## src/rtl/gray_fifo_ctrl_pkg.sv

```systemverilog
// Shared constants for the gray-pointer FIFO controller.
package gray_fifo_ctrl_pkg;

    // Default address width (depth 16); pointers carry one extra wrap bit.
    localparam int GFC_W_DEFAULT = 4;

endpackage

```

## src/rtl/gray_fifo_ctrl_gray_counter.sv

```systemverilog
// Gray-code pointer counter: binary shadow register plus a registered gray
// copy, so the exported gray value comes straight from flops and changes by
// exactly one bit per advance.
module gray_counter
    import gray_fifo_ctrl_pkg::*;
#(
    parameter int N = GFC_W_DEFAULT + 1
) (
    input  logic         clk,
    input  logic         areset,
    input  logic         ena,
    output logic [N-1:0] gray
);

    logic [N-1:0] bin;
    logic [N-1:0] bin_nxt;

    assign bin_nxt = bin + {{(N-1){1'b0}}, 1'b1};

    // Advance binary and gray together; natural wrap of the binary count
    // takes gray from 1000..0 back to 0.
    always_ff @(posedge clk or posedge areset) begin
        if (areset) begin
            bin  <= '0;
            gray <= '0;
        end else if (ena) begin
            bin  <= bin_nxt;
            gray <= bin_nxt ^ (bin_nxt >> 1);
        end
    end

endmodule

```

## src/rtl/gray_fifo_ctrl.sv

```systemverilog
// Single-clock FIFO pointer controller. Gates producer/consumer requests into
// RAM enables and addresses, and derives full/empty/usedw from the registered
// gray pointers (no look-ahead). Gray pointers are exported unchanged.
module gray_fifo_ctrl
    import gray_fifo_ctrl_pkg::*;
#(
    parameter int W = GFC_W_DEFAULT
) (
    input  logic         clk,
    input  logic         areset_n,
    input  logic         wr_req,
    input  logic         rd_req,
    output logic         wr_en,
    output logic [W-1:0] wr_addr,
    output logic         rd_en,
    output logic [W-1:0] rd_addr,
    output logic         full,
    output logic         empty,
    output logic [W:0]   usedw,
    output logic         overflow,
    output logic         underflow,
    output logic [W:0]   wr_ptr_gray,
    output logic [W:0]   rd_ptr_gray
);

    function automatic logic [W:0] gray2bin(input logic [W:0] g);
        logic [W:0] b;
        b[W] = g[W];
        for (int i = W - 1; i >= 0; i--) begin
            b[i] = b[i+1] ^ g[i];
        end
        return b;
    endfunction

    logic       areset;
    logic [W:0] wr_bin;
    logic [W:0] rd_bin;

    assign areset = ~areset_n;

    gray_counter #(.N(W + 1)) u_wr_ptr (
        .clk    (clk),
        .areset (areset),
        .ena    (wr_en),
        .gray   (wr_ptr_gray)
    );

    gray_counter #(.N(W + 1)) u_rd_ptr (
        .clk    (clk),
        .areset (areset),
        .ena    (rd_en),
        .gray   (rd_ptr_gray)
    );

    assign wr_bin  = gray2bin(wr_ptr_gray);
    assign rd_bin  = gray2bin(rd_ptr_gray);
    assign wr_addr = wr_bin[W-1:0];
    assign rd_addr = rd_bin[W-1:0];

    // Equal pointers mean empty; full when write leads by exactly one lap,
    // which in gray code flips the top two bits and keeps the rest.
    assign empty = (wr_ptr_gray == rd_ptr_gray);
    assign full  = (wr_ptr_gray == {~rd_ptr_gray[W:W-1], rd_ptr_gray[W-2:0]});
    assign usedw = wr_bin - rd_bin;

    assign wr_en = wr_req & ~full;
    assign rd_en = rd_req & ~empty;

    // One-cycle pulses flagging requests dropped at the boundaries.
    always_ff @(posedge clk or negedge areset_n) begin
        if (!areset_n) begin
            overflow  <= 1'b0;
            underflow <= 1'b0;
        end else begin
            overflow  <= wr_req & full;
            underflow <= rd_req & empty;
        end
    end

endmodule

```

## config.mk

```make
export PLATFORM = ihp-sg13g2
export DESIGN_NAME = gray_fifo_ctrl
export DESIGN_NICKNAME = d
export VERILOG_FILES = /design/src/rtl/gray_fifo_ctrl_pkg.sv /design/src/rtl/gray_fifo_ctrl_gray_counter.sv /design/src/rtl/gray_fifo_ctrl.sv
export SDC_FILE = /design/constraint.sdc
export NUM_CORES = 1
export LEC_CHECK = 0
export ABC_AREA = 0
export BUFFER_PORTS_ARGS = -buffer_cell sg13g2_buf_1
export CORE_MARGIN = 30
export CORE_UTILIZATION = 50
export CTS_CLUSTER_DIAMETER = 100
export CTS_CLUSTER_SIZE = 7
export DETAILED_ROUTE_END_ITERATION = 10
export HOLD_SLACK_MARGIN = 0.05
export MAX_ROUTING_LAYER = Metal4
export PLACE_DENSITY = 0.74
export SETUP_SLACK_MARGIN = 0.02
export SLEW_MARGIN = 20
export SYNTH_ARGS = -nofsm -noshare
export SYNTH_HDL_FRONTEND = slang
export SYNTH_SLANG_ARGS = --single-unit
```

## constraint.sdc

```tcl
create_clock -name clk -period 1.8 [get_ports clk]
set_input_delay 0.27 -clock clk [delete_from_list [all_inputs] [get_ports clk]]
set_output_delay 0.27 -clock clk [all_outputs]
set_load 0.01 [all_outputs]
```

==> flow_results.xml, run 1 <==
<?xml version="1.0" encoding="UTF-8"?>
<metrics>
  <group name="critical_path">
    <metric name="crit_required" unit="ns">1.53</metric>
    <metric name="critical_path.max_fanout" unit="">5</metric>
    <metric name="crit_path_frequent_cell" unit="">sg13g2_buf_2</metric>
    <metric name="worst-setup-path-type" unit="">flop to output pin</metric>
    <metric name="setup.worst_path.start_class" unit="">flop</metric>
    <metric name="cp_slowest_cell" unit="">sg13g2_dfrbpq_2</metric>
    <metric name="cp_slowest_stage_delay" unit="ns">0.21</metric>
    <metric name="setup.worst_path.end_class" unit="">output pin</metric>
    <metric name="cp_cell_sequence" unit="">buf_1, nand2b_1, a221oi_1, buf_2, nor3_2, nand3_1, a21o_1, mux4_1, buf_2</metric>
    <metric name="timing.critical_path.arrival" unit="ns">1.50</metric>
  </group>
  <group name="routing">
    <metric name="drt_drc_violations_left" unit="">0</metric>
    <metric name="postRouteWirelength" unit="um">5000</metric>
    <metric name="routed_wire_length_per_instance" unit="um">22.9</metric>
    <metric name="first_pass_iters" unit="">4</metric>
    <metric name="drt-vias-per-instance" unit="">5.76</metric>
    <metric name="antenna_violating_nets_remaining" unit="">0</metric>
    <metric name="dr_total_vias" unit="">1256</metric>
    <metric name="metal4_length" unit="um">334</metric>
    <metric name="first_iter_violations" unit="">36</metric>
    <metric name="metal3_length" unit="um">1990</metric>
    <metric name="drt-metal2-wl" unit="um">2680</metric>
  </group>
  <group name="placement">
    <metric name="detailed_place_hpwl" unit="um">3870</metric>
    <metric name="place_congestion" unit="">0.663</metric>
    <metric name="portBuffers" unit="">32</metric>
  </group>
  <group name="clock_network">
    <metric name="clockRootBuffer" unit="">sg13g2_buf_2</metric>
    <metric name="cts.sinks" unit="">20</metric>
    <metric name="clock_pin_slew_worst_setup_and_hold_paths" unit="ns">0.06</metric>
    <metric name="clock_latency" unit="ns">0.19</metric>
    <metric name="h-tree-depth" unit="">2</metric>
    <metric name="clock_path_buffers" unit="">2</metric>
    <metric name="cts_inserted_buffers" unit="">5</metric>
    <metric name="cts_tree" unit="">done</metric>
  </group>
  <group name="cells_and_area">
    <metric name="layout-drive-gt1-share" unit="%">12.8</metric>
    <metric name="multi_input_comb_area" unit="um^2">1300</metric>
    <metric name="flow.area_growth_from_synthesis" unit="%">20.7</metric>
    <metric name="area.sequential" unit="um^2">992</metric>
    <metric name="final_nets" unit="">224</metric>
    <metric name="layout.filler_cells" unit="">273</metric>
    <metric name="antenna-diode-count" unit="">0</metric>
  </group>
  <group name="synth">
    <metric name="synth.top_cells.by_area" unit="">sg13g2_dfrbpq_1 (41%), sg13g2_xnor2_1 (15%), sg13g2_nand2_1 (6.7%), sg13g2_xor2_1 (5.5%), sg13g2_o21ai_1 (5.3%)</metric>
    <metric name="syn-cell-area" unit="um^2">2400</metric>
    <metric name="avgSynthCellArea" unit="um^2">15.7</metric>
    <metric name="synth.yosys.seq_area_share" unit="%">40.9</metric>
    <metric name="ys_ff_latch" unit="">20</metric>
    <metric name="post_synth_and_or_nand_nor_area_fraction" unit="%">20.1</metric>
    <metric name="synth_top_cell_by_area" unit="">sg13g2_dfrbpq_1</metric>
    <metric name="complex_gate_fraction_of_the_synthesized_area" unit="%">10.9</metric>
    <metric name="netlist_instances" unit="">153</metric>
    <metric name="synth_comb_area_leader" unit="">simple AND/OR/NAND/NOR gates</metric>
    <metric name="synth_xor_xnor_area_share" unit="%">20.0</metric>
    <metric name="number_of_nets_in_the_synthesized_netlist" unit="">157</metric>
    <metric name="synthMuxAreaShare" unit="%">2.35</metric>
    <metric name="synth_top_area_share" unit="%">40.9</metric>
    <metric name="yosys_warnings" unit="">1</metric>
    <metric name="yosysUniqueCellTypes" unit="">27</metric>
  </group>
  <group name="grt">
    <metric name="antenna_found_initial" unit="">0</metric>
    <metric name="grt_overflow" unit="">0</metric>
    <metric name="grt_pass1_wl" unit="um">7360</metric>
    <metric name="grtUsagemetal3" unit="%">5.54</metric>
    <metric name="grt_max_degree" unit="">9</metric>
    <metric name="grt_usage" unit="%">5.54</metric>
    <metric name="global_route.usage.metal4" unit="%">0.0854</metric>
    <metric name="globalRoutemetal2Util" unit="%">11.0</metric>
    <metric name="gr-max-usage-layer" unit="">Metal2</metric>
    <metric name="first_global_vias" unit="">1178</metric>
  </group>
  <group name="floorplan">
    <metric name="taps" unit="">0</metric>
    <metric name="dieHeight" unit="um">129</metric>
    <metric name="core_area" unit="um^2">4670</metric>
    <metric name="design.die.area" unit="um^2">16700</metric>
    <metric name="fp-row-count" unit="">18</metric>
    <metric name="io-pin-count" unit="">33</metric>
    <metric name="initial_utilization" unit="%">51.3</metric>
    <metric name="die_w" unit="um">129</metric>
  </group>
  <group name="sta">
    <metric name="setup_total_negative_slack" unit="ns">0</metric>
    <metric name="grt_setup_unrepaired" unit="">true</metric>
    <metric name="timing.final.crit_period" unit="ns">1.77</metric>
    <metric name="final_max_slew_viol_count" unit="">0</metric>
    <metric name="fanout_violations" unit="">0</metric>
    <metric name="timing_hold_violations_final" unit="">0</metric>
    <metric name="fin_worst_hold_slack" unit="ns">0.236</metric>
    <metric name="clock_skew" unit="ns">0.00401</metric>
    <metric name="fin_crit_sh" unit="%">98.3</metric>
    <metric name="max_slew_margin" unit="%">87.2</metric>
    <metric name="setup_viol" unit="">0</metric>
    <metric name="highest_attainable_clock_frequency" unit="MHz">565</metric>
    <metric name="max_slew.worst_pin.slew" unit="ns">0.321</metric>
  </group>
  <group name="worst_hold_path">
    <metric name="hp-class" unit="">primary input to flop</metric>
  </group>
  <group name="status">
    <metric name="status" unit="">finished, final reports clean</metric>
  </group>
  <group name="flow_run">
    <metric name="max_cap_check_violation_count" unit="">0</metric>
  </group>
</metrics>
## logic make-up (layout without fill, tap and decap cells)
family / Yosys count / count (layout)
simple gates: 57 / 57
xor+xnor: 33 / 33
compound gates: 26 / 26
flops: 20 / 20
buf+inv: 15 / 80
mux: 2 / 2
## cells in the mapped netlist
library cell     number
sg13g2_xnor2_1       24
sg13g2_nand2_1       22
sg13g2_dfrbpq_1      20
sg13g2_o21ai_1       14
sg13g2_nor2_1        10
sg13g2_xor2_1         9
sg13g2_nand2b_1       8
sg13g2_a21oi_1        6
sg13g2_inv_1          6
sg13g2_and2_1         4
sg13g2_buf_1          4
sg13g2_nor4_1         4
sg13g2_a221oi_1       3
sg13g2_a21o_1         2
sg13g2_buf_8          2
sg13g2_inv_4          2
sg13g2_nand3_1        2
sg13g2_nor3_1         2
sg13g2_a22oi_1        1
sg13g2_buf_2          1
sg13g2_mux2_1         1
sg13g2_mux4_1         1
sg13g2_nand4_1        1
sg13g2_nor3_2         1
sg13g2_or2_1          1
sg13g2_or2_2          1
sg13g2_or3_1          1
## critical path, delay by kind of cell, from the launching register on
kind,cells,cell delay (ns)
and+or+nand+nor,3,0.42
AOI/OAI and AO/OA,2,0.21
DFF,1,0.21
buffers and inverters,3,0.29
muxes,1,0.18
## metal layers
metal	vias to the layer above	part of all wire (%)
Metal1	651	-
Metal2	556	53
Metal3	49	40
Metal4	0	6.7
Metal5	-	0
## through the flow
step / worst slack [ns] / instances / cell area (um^2) / utilization, %
floorplan: 0.0825 / 153 / 2400 / -
global placement: 0.190 / 190 / 2630 / 56.3
detailed placement: 0.126 / 190 / 2630 / 56.3
CTS: 0.0204 / 201 / 2740 / 58.7
global route: -0.0524 / 218 / 2890 / 61.9
finish: 0.0312 / 218 / 2890 / 61.9
## sequential cells by signal (all words and copies together) (netlist names)
name,count
u_rd_ptr.bin,4
u_wr_ptr.bin,4
underflow,1
overflow,1
u_wr_ptr.gray,5
u_rd_ptr.gray,5
## area by class of cell
class / instances / share of cell area [%]
Inverter: 8 / 1.88
Multi-Input combinational cell: 118 / 44.9
Clock buffer: 5 / 1.57
Sequential cell: 20 / 34.3
Timing Repair Buffer: 67 / 17.4
## final timing paths
path                                  start               end  slack [ns]  cells past startpoint
min in group asynchronous          areset_n  u_wr_ptr.gray[3]        0.36                      1
hold reg to reg             u_wr_ptr.bin[1]   u_wr_ptr.bin[1]        0.32                      1
setup / recovery           u_rd_ptr.gray[3]          usedw[3]        0.03                      9
setup reg to reg           u_wr_ptr.gray[2]  u_wr_ptr.gray[0]        0.31                      8
max in group asynchronous          areset_n   u_rd_ptr.bin[3]        1.00                      3
hold / removal                       wr_req          overflow        0.24                      2
## cells in the final DEF (no fill, tap or decap)
cell / n
sg13g2_inv_4: 2
sg13g2_nor3_2: 3
sg13g2_or2_2: 1
sg13g2_nand2b_1: 7
sg13g2_a21o_1: 2
sg13g2_o21ai_1: 14
sg13g2_dfrbpq_1: 13
sg13g2_nor4_1: 4
sg13g2_a21oi_1: 6
sg13g2_nor2_1: 10
sg13g2_and2_1: 4
sg13g2_dfrbpq_2: 7
sg13g2_inv_1: 6
sg13g2_xor2_1: 9
sg13g2_nand2b_2: 1
sg13g2_nand3_1: 2
sg13g2_buf_1: 58
sg13g2_or3_1: 1
sg13g2_buf_2: 14
sg13g2_a221oi_1: 3
sg13g2_nand2_1: 22
sg13g2_or2_1: 1
sg13g2_mux2_1: 1
sg13g2_mux4_1: 1
sg13g2_nand4_1: 1
sg13g2_a22oi_1: 1
sg13g2_xnor2_1: 24
## timing repair
action                                  4_1_cts  5_1_grt
pin swaps                                     2       13
endpoints found under the setup margin        4        7
gates resized for setup                       5       11
hold buffers                                  0        0
setup buffers                                 6       17
Power of run 1 is not shown: default switching activity piles up to over one toggle a cycle in this logic, so the estimate is an artifact.
==> run 2, diff against run 1 <==
--- a/config.mk
+++ b/config.mk
@@ -8,13 +8,13 @@
 export ABC_AREA = 0
 export BUFFER_PORTS_ARGS = -buffer_cell sg13g2_buf_1
 export CORE_MARGIN = 30
-export CORE_UTILIZATION = 50
+export CORE_UTILIZATION = 55
 export CTS_CLUSTER_DIAMETER = 100
 export CTS_CLUSTER_SIZE = 7
 export DETAILED_ROUTE_END_ITERATION = 10
 export HOLD_SLACK_MARGIN = 0.05
 export MAX_ROUTING_LAYER = Metal4
-export PLACE_DENSITY = 0.74
+export PLACE_DENSITY = 0.8
 export SETUP_SLACK_MARGIN = 0.02
 export SLEW_MARGIN = 20
 export SYNTH_ARGS = -nofsm -noshare
==> constraint.sdc (replaced) <==
create_clock -name clk -period 1.9 [get_ports clk]
set_input_delay 0.285 -clock clk [delete_from_list [all_inputs] [get_ports clk]]
set_output_delay 0.285 -clock clk [all_outputs]
set_load 0.01 [all_outputs]
==> run 2 against run 1 <==
First-iteration DRC count up 39%; die area down 4.9%; sequential cell count unchanged; utilization up 4.5 points.
==> flow_results.xml, run 2 (same netlist as run 1, synthesis figures left out) <==
<?xml version="1.0" encoding="UTF-8"?>
<metrics>
  <group name="status">
    <metric name="status" unit="">finished, final reports clean</metric>
  </group>
  <group name="worst_hold_path">
    <metric name="timing.hold.worst_path_depth" unit="">2</metric>
    <metric name="hp-class" unit="">primary input to flop</metric>
  </group>
  <group name="clock_network">
    <metric name="cts.sinks" unit="">20</metric>
    <metric name="clockRootBuffer" unit="">sg13g2_buf_2</metric>
    <metric name="h-tree-depth" unit="">2</metric>
    <metric name="clock_pin_slew_worst_setup_and_hold_paths" unit="ns">0.06</metric>
    <metric name="clock_latency" unit="ns">0.19</metric>
    <metric name="cts_tree" unit="">done</metric>
    <metric name="cts_inserted_buffers" unit="">5</metric>
    <metric name="clock_path_buffers" unit="">2</metric>
  </group>
  <group name="critical_path">
    <metric name="crit_required" unit="ns">1.62</metric>
    <metric name="setup.worst_path.end_class" unit="">output pin</metric>
    <metric name="reg2regPathDepth" unit="">9</metric>
    <metric name="worst-setup-path-type" unit="">flop to output pin</metric>
    <metric name="timing.critical_path.arrival" unit="ns">1.55</metric>
    <metric name="setup.worst_path.start_class" unit="">flop</metric>
    <metric name="critical_path.max_fanout" unit="">8</metric>
  </group>
  <group name="placement">
    <metric name="placement.cell_area" unit="um^2">2610</metric>
    <metric name="portBuffers" unit="">32</metric>
    <metric name="detailed_place_hpwl" unit="um">3770</metric>
    <metric name="place_congestion" unit="">0.709</metric>
    <metric name="placed_cells_incl_taps" unit="">186</metric>
  </group>
  <group name="sta">
    <metric name="fin_crit_sh" unit="%">96.5</metric>
    <metric name="fanout_violations" unit="">0</metric>
    <metric name="max_slew_margin" unit="%">89.4</metric>
    <metric name="highest_attainable_clock_frequency" unit="MHz">545</metric>
    <metric name="fin_worst_hold_slack" unit="ns">0.250</metric>
    <metric name="timing.final.crit_period" unit="ns">1.83</metric>
    <metric name="grt_setup_unrepaired" unit="">true</metric>
    <metric name="setup_viol" unit="">0</metric>
    <metric name="final_max_slew_viol_count" unit="">0</metric>
    <metric name="max_slew.worst_pin.slew" unit="ns">0.266</metric>
    <metric name="clock_skew" unit="ns">0.00269</metric>
    <metric name="timing_hold_violations_final" unit="">0</metric>
  </group>
  <group name="floorplan">
    <metric name="initial_utilization" unit="%">56.7</metric>
    <metric name="fp-row-count" unit="">17</metric>
    <metric name="die_w" unit="um">126</metric>
    <metric name="dieHeight" unit="um">126</metric>
    <metric name="taps" unit="">0</metric>
    <metric name="design.die.area" unit="um^2">15900</metric>
    <metric name="io-pin-count" unit="">33</metric>
    <metric name="core_area" unit="um^2">4230</metric>
  </group>
  <group name="cells_and_area">
    <metric name="layout.filler_cells" unit="">230</metric>
    <metric name="final_nets" unit="">214</metric>
    <metric name="layout-drive-gt1-share" unit="%">11.1</metric>
    <metric name="layout.cells.most_common_list" unit="">sg13g2_buf_1 (50), sg13g2_xnor2_1 (24), sg13g2_nand2_1 (22), sg13g2_dfrbpq_1 (15), sg13g2_o21ai_1 (14)</metric>
    <metric name="antenna-diode-count" unit="">0</metric>
    <metric name="flow.area_growth_from_synthesis" unit="%">17.1</metric>
    <metric name="commonest_non_fill_non_tap_cell_in_the_layout" unit="">sg13g2_buf_1</metric>
    <metric name="final_cells" unit="">208</metric>
    <metric name="post-route-cell-area" unit="um^2">2810</metric>
    <metric name="top_regs" unit="">u_rd_ptr.gray: 5 flops, u_wr_ptr.gray: 5 flops</metric>
  </group>
  <group name="routing">
    <metric name="first_iter_violations" unit="">50</metric>
    <metric name="antenna_violating_nets_remaining" unit="">0</metric>
    <metric name="postRouteWirelength" unit="um">4950</metric>
    <metric name="dr_total_vias" unit="">1189</metric>
    <metric name="first_pass_iters" unit="">4</metric>
    <metric name="drt_drc_violations_left" unit="">0</metric>
    <metric name="routed_wire_length_per_instance" unit="um">23.8</metric>
    <metric name="drt-vias-per-instance" unit="">5.72</metric>
  </group>
  <group name="grt">
    <metric name="first_global_vias" unit="">1163</metric>
    <metric name="antenna_found_initial" unit="">0</metric>
    <metric name="grt_usage" unit="%">5.71</metric>
    <metric name="grt_pass1_wl" unit="um">7390</metric>
    <metric name="grt_max_degree" unit="">9</metric>
    <metric name="grt_overflow" unit="">0</metric>
  </group>
  <group name="flow_run">
    <metric name="max_cap_check_violation_count" unit="">0</metric>
  </group>
</metrics>
-- run 2: cell types whose count changed in the layout (fill, tap and decap cells not counted) --
cell,before,now
sg13g2_buf_1,58,50
sg13g2_buf_2,14,12
sg13g2_dfrbpq_1,13,15
sg13g2_dfrbpq_2,7,5
sg13g2_nand2b_1,7,8
sg13g2_nand2b_2,1,0
-- run 2: per-stage QoR --
| stage | util, % | setup slack (ns) | TNS [ns] |
|---|---|---|---|
| after detailed placement | 61.7 | 0.128 | 0 |
| final | 66.4 | 0.0664 | 0 |
| after global routing | 66.4 | -0.0521 | -0.0872 |
| after CTS | 64.5 | 0.0255 | 0 |
| after floorplan | - | 0.168 | 0 |
| after global placement | 61.7 | 0.170 | 0 |
-- run 2: cell type report --
cell class / instances / area, um^2 / area share (%)
Multi-Input combinational cell: 118 / 1290 / 46.0
Sequential cell: 20 / 989 / 35.2
Timing Repair Buffer: 57 / 426 / 15.2
Inverter: 8 / 54.4 / 1.94
Clock buffer: 5 / 45.4 / 1.62
-- run 2: metal layers --
layer   vias to the layer above  global-route usage, %  routed length, um
Metal5                        -                      -                  0
Metal4                        0                      0                 44
Metal3                       16                   6.28               2130
Metal2                      539                   10.7               2780
Metal1                      634                      -                  -
-- run 2: final timing paths --
check	startpoint	end	slack [ns]
hold reg to reg	u_rd_ptr.bin[1]	u_rd_ptr.bin[1]	0.31
setup / recovery	u_rd_ptr.gray[2]	usedw[4]	0.07
hold / removal	wr_req	overflow	0.25
min in group asynchronous	areset_n	u_wr_ptr.bin[2]	0.38
max in group asynchronous	areset_n	u_wr_ptr.gray[2]	1.04
setup reg to reg	u_rd_ptr.gray[2]	u_wr_ptr.gray[4]	0.32
-- run 2: what timing repair did --
action,in CTS,in global routing
setup buffers,8,11
hold buffers,0,0
pin swaps,2,9
endpoints found under the setup margin,1,7
gates resized for setup,4,7
-- run 2: worst max-delay path, stage by stage, from the launching register on --
cell,delay (ns)
sg13g2_dfrbpq_1,0.27
sg13g2_or2_2,0.14
sg13g2_a221oi_1,0.07
sg13g2_buf_2,0.11
sg13g2_buf_1,0.08
sg13g2_nor4_1,0.24
sg13g2_o21ai_1,0.12
sg13g2_a22oi_1,0.11
sg13g2_xnor2_1,0.11
sg13g2_buf_2,0.11
Power of run 2 is left out for the same reason.
==> run 3, diff against run 2 <==
--- a/config.mk
+++ b/config.mk
@@ -9,6 +9,7 @@
 export BUFFER_PORTS_ARGS = -buffer_cell sg13g2_buf_1
 export CORE_MARGIN = 30
 export CORE_UTILIZATION = 55
+export CTS_BUF_LIST = sg13g2_buf_8 sg13g2_buf_16
 export CTS_CLUSTER_DIAMETER = 100
 export CTS_CLUSTER_SIZE = 7
 export DETAILED_ROUTE_END_ITERATION = 10
==> run 3 against run 2 <==
Utilization is 0.17 points lower; via count grew 1.0%; count of clock-buffer cells in the layout is the same; sequential share of layout area about the same.
==> flow_results.xml, run 3 (same netlist as run 1, synthesis figures left out) <==
<?xml version="1.0" encoding="UTF-8"?>
<metrics>
  <group name="clock_network">
    <metric name="cts.sinks" unit="">20</metric>
    <metric name="cts_inserted_buffers" unit="">5</metric>
    <metric name="ctsHoldBuffers" unit="">0</metric>
    <metric name="cts_tree" unit="">done</metric>
    <metric name="clock_pin_slew_worst_setup_and_hold_paths" unit="ns">0.02</metric>
    <metric name="clock_path_buffers" unit="">2</metric>
    <metric name="clock_latency" unit="ns">0.14</metric>
    <metric name="clockRootBuffer" unit="">sg13g2_buf_8</metric>
    <metric name="h-tree-depth" unit="">2</metric>
  </group>
  <group name="routing">
    <metric name="first_pass_iters" unit="">4</metric>
    <metric name="metal3_length" unit="um">2100</metric>
    <metric name="first_iter_violations" unit="">46</metric>
    <metric name="antenna_violating_nets_remaining" unit="">0</metric>
    <metric name="drt-vias-per-instance" unit="">6.07</metric>
    <metric name="metal4_length" unit="um">190</metric>
    <metric name="drt-metal2-wl" unit="um">2500</metric>
    <metric name="routed_wire_length_per_instance" unit="um">24.2</metric>
    <metric name="postRouteWirelength" unit="um">4790</metric>
    <metric name="dr_total_vias" unit="">1201</metric>
    <metric name="drt_drc_violations_left" unit="">0</metric>
  </group>
  <group name="critical_path">
    <metric name="setup.worst_path.end_class" unit="">output pin</metric>
    <metric name="cp_slowest_stage_delay" unit="ns">0.25</metric>
    <metric name="setup.worst_path.start_class" unit="">flop</metric>
    <metric name="cp_slowest_cell" unit="">sg13g2_or3_2</metric>
    <metric name="worst_path_top_cell_family_by_delay" unit="">XOR/XNOR gates</metric>
    <metric name="cp_cell_sequence" unit="">xnor2_1, inv_4, xnor2_1, or3_2, a21oi_1, o21ai_1, mux4_1, buf_1</metric>
    <metric name="critical_path.max_fanout" unit="">8</metric>
    <metric name="crit_path_frequent_cell" unit="">sg13g2_xnor2_1</metric>
    <metric name="crit_buf_inv" unit="">2</metric>
    <metric name="worst-setup-path-type" unit="">flop to output pin</metric>
    <metric name="crit_required" unit="ns">1.62</metric>
    <metric name="timing.critical_path.arrival" unit="ns">1.49</metric>
  </group>
  <group name="worst_hold_path">
    <metric name="hp-class" unit="">flop to flop</metric>
  </group>
  <group name="cells_and_area">
    <metric name="top_regs" unit="">u_rd_ptr.gray: 5 flops, u_wr_ptr.gray: 5 flops</metric>
    <metric name="antenna-diode-count" unit="">0</metric>
    <metric name="layout.filler_cells" unit="">222</metric>
    <metric name="final_nets" unit="">204</metric>
    <metric name="flow.area_growth_from_synthesis" unit="%">16.8</metric>
    <metric name="layout.cells.most_common_list" unit="">sg13g2_buf_1 (43), sg13g2_xnor2_1 (24), sg13g2_nand2_1 (22), sg13g2_dfrbpq_1 (17), sg13g2_o21ai_1 (14)</metric>
    <metric name="layout-drive-gt1-share" unit="%">9.60</metric>
    <metric name="final_cells" unit="">198</metric>
    <metric name="commonest_non_fill_non_tap_cell_in_the_layout" unit="">sg13g2_buf_1</metric>
  </group>
  <group name="floorplan">
    <metric name="initial_utilization" unit="%">56.7</metric>
    <metric name="io-pin-count" unit="">33</metric>
    <metric name="fp-row-count" unit="">17</metric>
    <metric name="taps" unit="">0</metric>
    <metric name="die_w" unit="um">126</metric>
    <metric name="dieHeight" unit="um">126</metric>
    <metric name="design.die.area" unit="um^2">15900</metric>
    <metric name="core_area" unit="um^2">4230</metric>
  </group>
  <group name="grt">
    <metric name="antenna_found_initial" unit="">0</metric>
    <metric name="grt_usage" unit="%">5.61</metric>
    <metric name="first_global_vias" unit="">1139</metric>
    <metric name="grt_overflow" unit="">0</metric>
    <metric name="grt_pass1_wl" unit="um">7210</metric>
    <metric name="grt_max_degree" unit="">9</metric>
  </group>
  <group name="flow_run">
    <metric name="max_cap_check_violation_count" unit="">0</metric>
  </group>
  <group name="sta">
    <metric name="final_max_slew_viol_count" unit="">0</metric>
    <metric name="fin_crit_sh" unit="%">93.5</metric>
    <metric name="fanout_violations" unit="">0</metric>
    <metric name="highest_attainable_clock_frequency" unit="MHz">563</metric>
    <metric name="clock_skew" unit="ns">0.00101</metric>
    <metric name="setup_total_negative_slack" unit="ns">0</metric>
    <metric name="timing.final.crit_period" unit="ns">1.78</metric>
    <metric name="max_slew.worst_pin.slew" unit="ns">0.261</metric>
    <metric name="setup_viol" unit="">0</metric>
    <metric name="max_slew_margin" unit="%">89.6</metric>
    <metric name="timing_hold_violations_final" unit="">0</metric>
    <metric name="grt_setup_unrepaired" unit="">true</metric>
  </group>
  <group name="status">
    <metric name="status" unit="">finished, final reports clean</metric>
  </group>
  <group name="placement">
    <metric name="detailed_place_hpwl" unit="um">3770</metric>
    <metric name="placed_cells_incl_taps" unit="">186</metric>
    <metric name="portBuffers" unit="">32</metric>
    <metric name="place_congestion" unit="">0.709</metric>
  </group>
</metrics>
[run 3: cell types whose count changed in the layout (fill, tap and decap cells not counted)]
cell	previous run	this run
sg13g2_buf_1	50	43
sg13g2_buf_2	12	4
sg13g2_buf_8	0	5
sg13g2_dfrbpq_1	15	17
sg13g2_dfrbpq_2	5	3
sg13g2_or3_1	1	0
sg13g2_or3_2	0	1
[run 3: timing repair]
action | CTS | global route
pin swaps | 1 | 6
endpoints found under the setup margin | 1 | 5
gates cloned | 0 | 0
gates resized for setup | 0 | 7
setup buffers | 1 | 6
[run 3: routing by layer]
layer	vias up	part of all wire, %	global-route usage, %
Metal5	-	0	-
Metal4	0	4.0	0
Metal3	51	44	6.01
Metal2	534	52	10.7
Metal1	616	-	-
[run 3: area by class of cell]
type	instances	area [um^2]	share of cell area, %
repair buffers	47	348	12.4
multi-input cells	118	1290	46.2
flip-flops and latches	20	985	35.2
clock buffers	5	118	4.21
inverters	8	54.4	1.94
[run 3: through the flow]
stage               area (um^2)  setup slack (ns)  hold slack, ns  util (%)
floorplan                  2400             0.168           0.279         -
global placement           2610             0.170           0.295      61.7
detailed placement         2610             0.128           0.298      61.7
finish                     2800             0.123           0.303      66.3
global route               2800           0.00793           0.307      66.3
CTS                        2730            0.0441           0.303      64.6
[run 3: worst paths after layout]
path | from | to | slack [ns] | cells after the start
max reg2reg | u_rd_ptr.gray[2] | u_wr_ptr.gray[4] | 0.34 | 9
min reg2reg | u_rd_ptr.bin[1] | u_rd_ptr.bin[1] | 0.30 | 1
min in group asynchronous | areset_n | u_wr_ptr.gray[4] | 0.43 | 1
max | u_wr_ptr.gray[3] | usedw[3] | 0.12 | 8
min | u_rd_ptr.bin[1] | u_rd_ptr.bin[1] | 0.30 | 1
max in group asynchronous | areset_n | u_rd_ptr.gray[0] | 0.99 | 3
Power of run 3 is left out for the same reason.
